==> src/rtl/cpu_ctrl_pkg.sv <==
// Execution-control state encodings shared by the clock controller
// and the PDU display logic.
package cpu_ctrl_pkg;

    localparam int STATE_W = 2;

    typedef enum logic [STATE_W-1:0] {
        IDLE  = 2'd0,
        RUN   = 2'd1,
        STEP  = 2'd2,
        BREAK = 2'd3
    } state_t;

endpackage

==> src/rtl/btn_debounce.sv <==
// Button conditioner: 2-FF synchroniser, stability counter and
// one-cycle pulse on each accepted rising level.
module btn_debounce #(
    parameter int DB_CNT = 16
) (
    input  logic clk,
    input  logic rst,
    input  logic btn,
    output logic pulse
);

    localparam int CW = (DB_CNT > 1) ? $clog2(DB_CNT + 1) : 1;

    logic          s1;
    logic          s2;
    logic          level;
    logic          level_d;
    logic [CW-1:0] cnt;

    always_ff @(posedge clk or posedge rst) begin
        if (rst) begin
            s1      <= 1'b0;
            s2      <= 1'b0;
            level   <= 1'b0;
            level_d <= 1'b0;
            pulse   <= 1'b0;
            cnt     <= '0;
        end else begin
            s1      <= btn;
            s2      <= s1;
            level_d <= level;
            pulse   <= level & ~level_d;
            // any sample agreeing with the current level restarts the count
            if (s2 == level) begin
                cnt <= '0;
            end else if (cnt == CW'(DB_CNT - 1)) begin
                level <= s2;
                cnt   <= '0;
            end else begin
                cnt <= cnt + 1'b1;
            end
        end
    end

endmodule

==> src/rtl/cpu_clk_ctrl.sv <==
// CPU clock-enable generator with run, burst-step and PC breakpoint
// control on top of a divided tick.
module cpu_clk_ctrl
    import cpu_ctrl_pkg::*;
#(
    parameter int DIV     = 4,
    parameter int DB_CNT  = 16,
    parameter int PC_W    = 32,
    parameter int BURST_W = 8
) (
    input  logic               clk,
    input  logic               rst,
    input  logic               run,
    input  logic               step,
    input  logic [BURST_W-1:0] burst_n,
    input  logic               bp_en,
    input  logic [PC_W-1:0]    bp_pc,
    input  logic [PC_W-1:0]    pc,
    output logic               tick,
    output logic               cpu_en,
    output logic               halted,
    output logic [STATE_W-1:0] state
);

    localparam int DCW = (DIV > 1) ? $clog2(DIV) : 1;

    logic [DCW-1:0]     div_cnt;
    logic               run_s1;
    logic               run_s2;
    logic               step_pulse;
    logic               armed;
    logic               bp_hit;
    logic [BURST_W-1:0] remain;
    logic [BURST_W-1:0] burst_ld;
    state_t             st;

    always_ff @(posedge clk or posedge rst) begin
        if (rst) begin
            div_cnt <= '0;
            tick    <= 1'b0;
        end else begin
            tick    <= (div_cnt == DCW'(DIV - 1));
            div_cnt <= (div_cnt == DCW'(DIV - 1)) ? '0 : div_cnt + 1'b1;
        end
    end

    always_ff @(posedge clk or posedge rst) begin
        if (rst) begin
            run_s1 <= 1'b0;
            run_s2 <= 1'b0;
        end else begin
            run_s1 <= run;
            run_s2 <= run_s1;
        end
    end

    btn_debounce #(
        .DB_CNT(DB_CNT)
    ) u_step_db (
        .clk  (clk),
        .rst  (rst),
        .btn  (step),
        .pulse(step_pulse)
    );

    assign bp_hit   = bp_en && armed && (pc == bp_pc) && tick;
    assign cpu_en   = tick && (st == RUN || st == STEP) && !bp_hit;
    assign halted   = (st == BREAK);
    assign state    = st;
    assign burst_ld = (burst_n == '0) ? BURST_W'(1) : burst_n;

    always_ff @(posedge clk or posedge rst) begin
        if (rst) begin
            st     <= IDLE;
            remain <= '0;
            armed  <= 1'b1;
        end else begin
            // re-arm once the stopped instruction has been let through
            if (cpu_en) begin
                armed <= 1'b1;
            end
            unique case (st)
                IDLE: begin
                    if (run_s2) begin
                        st <= RUN;
                    end else if (step_pulse) begin
                        st     <= STEP;
                        remain <= burst_ld;
                    end
                end
                RUN: begin
                    if (!run_s2) begin
                        st <= IDLE;
                    end else if (bp_hit) begin
                        st    <= BREAK;
                        armed <= 1'b0;
                    end
                end
                STEP: begin
                    if (bp_hit) begin
                        st     <= BREAK;
                        armed  <= 1'b0;
                        remain <= '0;
                    end else if (cpu_en) begin
                        remain <= remain - 1'b1;
                        if (remain == BURST_W'(1)) begin
                            st <= IDLE;
                        end
                    end
                end
                BREAK: begin
                    if (step_pulse) begin
                        st     <= STEP;
                        remain <= burst_ld;
                    end else if (!run_s2) begin
                        st <= IDLE;
                    end
                end
                default: st <= IDLE;
            endcase
        end
    end

endmodule

==> config.mk <==
export PLATFORM = asap7
export DESIGN_NAME = cpu_clk_ctrl
export DESIGN_NICKNAME = d
export VERILOG_FILES = /design/src/rtl/cpu_ctrl_pkg.sv /design/src/rtl/btn_debounce.sv /design/src/rtl/cpu_clk_ctrl.sv
export SDC_FILE = /design/constraint.sdc
export NUM_CORES = 1
export LEC_CHECK = 0
export BUFFER_PORTS_ARGS = -buffer_cell BUFx2_ASAP7_75t_R
export CAP_MARGIN = 10
export CORE_UTILIZATION = 25
export CORNER = BC
export DETAILED_ROUTE_END_ITERATION = 6
export SKIP_CTS_REPAIR_TIMING = 1
export SLEW_MARGIN = 20
export SYNTH_ARGS = -nofsm -noshare
export SYNTH_HDL_FRONTEND = slang
export SYNTH_SLANG_ARGS = --single-unit
==> constraint.sdc <==
# times in ps, capacitances in fF
create_clock -name clk -period 571 [get_ports clk]
set_input_delay 28.55 -clock clk [delete_from_list [all_inputs] [get_ports clk]]
set_output_delay 28.55 -clock clk [all_outputs]
set_load 1 [all_outputs]
# Word level (Yosys, flattened, before mapping)
# Index checks and enable logic that the tools add are counted.
dict set report op_classes {
  bitwise 3
  mux 23
  addsub 3
  n_reduce_logical 13
  eq_ne 14
}
# operator n
set ops {}
lappend ops {{8-bit 2-to-1 mux} 5}
lappend ops {{32-bit equality test} 1}
lappend ops {{8-bit one-hot mux with 3 select lines} 1}
lappend ops {{2-bit 2-to-1 mux} 10}
lappend ops {{5-bit 2-to-1 mux} 2}
lappend ops {{3-bit by 2-bit != test with 1-bit output, second input constant} 3}
lappend ops {{8-bit by 1-bit equality test with 1-bit output, second input constant} 1}
lappend ops {{8-bit zero test} 1}
lappend ops {{2-bit one-hot mux with 4 select lines} 1}
lappend ops {{8-bit by 1-bit subtractor with 8-bit output, second input constant} 1}
lappend ops {{2-bit equality test, second input constant} 3}
lappend ops {{3-bit != test, second input constant} 2}
lappend ops {{5-bit by 1-bit adder with 5-bit output, second input constant} 1}
lappend ops {{5-bit by 4-bit equality test with 1-bit output, second input constant} 1}
lappend ops {{1-bit logical AND} 5}
lappend ops {{5-bit AND reduction} 1}
lappend ops {{1-bit 2-to-1 mux} 3}
lappend ops {{3-bit AND reduction} 1}
lappend ops {{3-bit nonzero test} 1}
lappend ops {{2-bit by 1-bit adder with 2-bit output, second input constant} 1}
lappend ops {{2-bit by 1-bit equality test with 1-bit output, second input constant} 1}
lappend ops {{2-bit zero test} 1}
lappend ops {{2-bit != test, second input constant} 1}
lappend ops {{1-bit NOT} 2}
lappend ops {{6 further kinds} 6}
dict set report totals {
  word_cells 69
  out_inout_bits 5
  input_bits 77
  regBits 26
}

# Depth between registers and ports, before layout
dict set report depth {
  ltp_word 9
  depth_mapped 8
  depth_no_buf 6
}

# Cells and area by module
# Synthesis repeated with hierarchy kept, for this count alone.
dict set report hier_totals {
  hier_cells 229
  area_unflattened_um2 30.968
}
# mod cells_each seq_area_each_um2 instances area_per_inst_um2
set modules_own_cells {}
lappend modules_own_cells {cpu_clk_ctrl 198 6.065 1 25.369}
lappend modules_own_cells {btn_debounce 31 3.791 1 5.599}

# Worst setup path after synthesis
# OpenSTA, ideal clock, no wires.
dict set report synth_timing {
  path_type {input port to output port}
  from {input port bp_pc[6]}
  to {output port cpu_en}
  t_required_ps 542.4
  t_arrival_ps 182.9
  n_path_buf 2
  path_slack_ps 359.6
  cell_stages 7
  path_cell_list {XOR2x2 OR4x1 OR5x1 OR5x1 BUFx6f BUFx12f OA211x2}
}
dict set report synth_via {
  elab_chain_cells 5
}
# item line
set synth_lines {}
lappend synth_lines {{start, declared} cpu_clk_ctrl.sv:17} ;# input logic [PC_W-1:0] bp_pc,
lappend synth_lines {{32-bit equality test} cpu_clk_ctrl.sv:66} ;# assign bp_hit = bp_en && armed && (pc == bp_pc) && tick;
lappend synth_lines {{1-bit logical AND (2 in a row)} cpu_clk_ctrl.sv:66}
lappend synth_lines {{1-bit zero test} cpu_clk_ctrl.sv:67} ;# assign cpu_en = tick && (st == RUN || st == STEP) && !bp_hit;
lappend synth_lines {{1-bit logical AND} cpu_clk_ctrl.sv:67}
lappend synth_lines {{end, declared} cpu_clk_ctrl.sv:20} ;# output logic cpu_en,
# Every way passes these cells.

# Worst setup path in the final report
dict set report layout_timing {
  from {register tick}
  to {output port cpu_en}
}
dict set report layout_via {
  elab_chain_cells 3
  word_cells_on_any_way 4
  classes_between {4 x reduce/logical}
}
# item line
set layout_lines {}
lappend layout_lines {{start, declared} cpu_clk_ctrl.sv:19} ;# output logic tick,
lappend layout_lines {{start signal, assigned} cpu_clk_ctrl.sv:42} ;# tick <= (div_cnt == DCW'(DIV - 1));
lappend layout_lines {{1-bit logical AND} cpu_clk_ctrl.sv:66}
lappend layout_lines {{1-bit zero test} cpu_clk_ctrl.sv:67}
lappend layout_lines {{1-bit logical AND (*)} cpu_clk_ctrl.sv:67}
# Every way passes the cells marked *; elsewhere a longest branch is shown, timed or not.

==> run summary <==
Layout area overhead - 32.5%
CTS Sinks - 26
Final setup TNS - 0 ps
Fillers - 521
Main combinational cell family by area after synthesis - simple AND/OR/NAND/NOR gates
Via-to-Cell Ratio - 5.75
Clock skew - 3.60 ps
PD cells - 3100 nW/um^2
Rel. slew slack - 0.485
Post-DRT Antenna Nets - 0
Final setup vio count - 0
Commonest non-fill, non-tap cells in the layout - BUFx2 (88), INVx1 (26), XOR2x2 (26), DFFASRHQNx1 (26), TIEHIx1 (26)
CP required - 542 ps
Seq/Total Area, Yosys - 0.358
Worst r2r dst - remain[4]
CTS tree - built
WP data arrival - 267 ps
Final Max Tran Viols - 0
Total power draw - 0.000113 W
Syn Area/Cell - 0.140 um^2
Final Critical Period - 295 ps
GRT Residual Overflow - 0
Crit Path Class - flop to output pin
Async S/R FF share, synth - 1.00
Initial Util - 0.257
Startpoint Class - flop
Cell Rows - 38
Xor/xnor share of the synthesized area - 0.171
Worst-Skew Late Latency - 38 ps
Clock root buffer - BUFx2
Max cap viols - 0
Synth Instances - 197
Hold Path End - u_step_db.s1
Hold Path Stages - 3
Setup ws final - 276 ps
Mapped Area - 27.5 um^2
FMAX - 3390 MHz
Ys Warns - 1
Tcrit/Tclk final - 0.517
H-tree levels - 1
Post-route DRC - 0
Worst Tran Pin Value - 165 ps
Drt wl/cell - 1.55 um
Leakage - 20.5 nW
Worst r2r path cells - 6
Die area - 156 um^2
Core box area - 107 um^2
I/O pin count - 82
First DRT Iteration DRCs - 36
Pin count of the biggest net entering global routing - 27
Dpl hpwl - 487 um
# port buffers - 81
Total GRT Usage - 0.0458
Final core utilization - 0.341
Worst R2R Start - state[0]
Via count - 2179
Vias in the first global route - 2195
Post-synth cell types - 30
N_diodes - 0
Most common cell after layout, fill and taps aside - BUFx2
Maximum VDD drop - 0.00127 V
CTS Buffer Depth - 2
Share of layout cells above drive strength 1 - 0.482
Complex-gate fraction of the synthesized area - 0.175
NumNets Final - 381
Post-synthesis simple-gate area fraction - 0.222
Footprint of the multi-input gates - 15.6 um^2
WL final - 588 um
Placer Congestion - 0.528
Initial DRT Pass Iterations - 4
Synthesized flop and latch total - 26
CP max FO - 18
Die W - 12.5 um
Synth Flop Type - DFFASRHQNx1
First-pass GRT wire length - 933 um
Pre-CTS setup slack - 303 ps
Final Hold Vio Count - 0
Adder-cell area share of the yosys netlist - 0
HP Start - step
RSZ-0062 raised after global routing - false
CTS Buf Count - 3
R2r setup slk - 322 ps
Crit. End Element - output pin
Status - completed
Chip height - 12.5 um
Seq. cell area - 9.86 um^2
CTS clk-pin slew, worst paths - 34 ps
Min-delay worst type - input port to flop
-- report_power, final --
| part | switching [W] | internal [W] |
|---|---|---|
| Clock | 0.0000215 | 0.00000829 |
| Combinational | 0.0000117 | 0.0000216 |
| Sequential | 0.00000114 | 0.0000488 |
-- synthesized netlist by cell type (2+ instances only) --
cell type / n / area share
OA21x2: 5 / 0.019
AO21x1: 6 / 0.019
AO32x1: 3 / 0.013
NAND2x1: 6 / 0.019
XOR2x2: 26 / 0.15
OAI21x1: 4 / 0.017
OA22x2: 2 / 0.011
INVx1: 26 / 0.041
OR5x1: 3 / 0.013
AO22x2: 2 / 0.011
AND2x2: 11 / 0.035
DFFASRHQNx1: 26 / 0.36
XOR2x1: 3 / 0.019
OR4x1: 9 / 0.033
OR3x1: 6 / 0.019
NOR2x1: 11 / 0.035
BUFx2: 6 / 0.016
OR2x2: 4 / 0.013
OAI22x1: 2 / 0.011
OA211x2: 7 / 0.030
AO22x1: 6 / 0.029
AND3x1: 13 / 0.041
AOI21x1: 3 / 0.013
-- flip-flops by register name, indices dropped and copies added, names as in the netlist, 2 cells and up --
| name | cells |
|---|---|
| div_cnt | 2 |
| remain | 8 |
| u_step_db.cnt | 5 |
| state | 2 |
-- critical path: stages, from the launching register on --
cell,delay [ps]
DFFASRHQNx1,55
OR4x1,28
OR4x1,22
OR5x1,60
OA211x2,46
BUFx2,15
-- cells by family after synthesis --
| family | Yosys count |
|---|---|
| buffers and inverters | 34 |
| and+or+nand+nor | 66 |
| xor gates and xnor gates | 29 |
| other | 1 |
| AOI/OAI and AO/OA | 41 |
| DFF | 26 |
-- stage by stage --
stage | cell area [um^2] | std cells | hold WS, ps
final | 36.5 | 379 | 8.82
after global placement | 35.9 | 371 | 29.7
after CTS | 36.2 | 375 | -15.1
after floorplan | 28.6 | 222 | 18.6
after detailed placement | 35.9 | 371 | 29.7
after global routing | 36.5 | 379 | 6.34
-- layer usage --
layer	routed length, um	track usage	up-vias
M7	0	0	-
M6	0	0	0
M5	50	0.0152	0
M4	72	0.0288	51
M3	261	0.0857	154
M2	202	0.0959	1119
M1	-	-	855
-- how the worst max path moves through the flow --
stage	end	from	slack, ps
2_1_floorplan	cpu_en	bp_pc[6]	360
3_3_place_gp	cpu_en	bp_pc[6]	303
3_5_place_dp	cpu_en	bp_pc[6]	303
4_1_cts	cpu_en	tick	274
5_1_grt	cpu_en	tick	265
6_report	cpu_en	tick	276
-- layout make-up --
cell class                 instances  share of cell area
tie                               26              0.0312
clock inverter                     1             0.00200
inverter                          26              0.0312
tap                               76              0.0608
sequential                        26               0.270
multi-input combinational        136               0.429
timing repair buffer              85               0.170
clock buffer                       3             0.00600
Note: power is estimated with default switching activity, not from simulation.
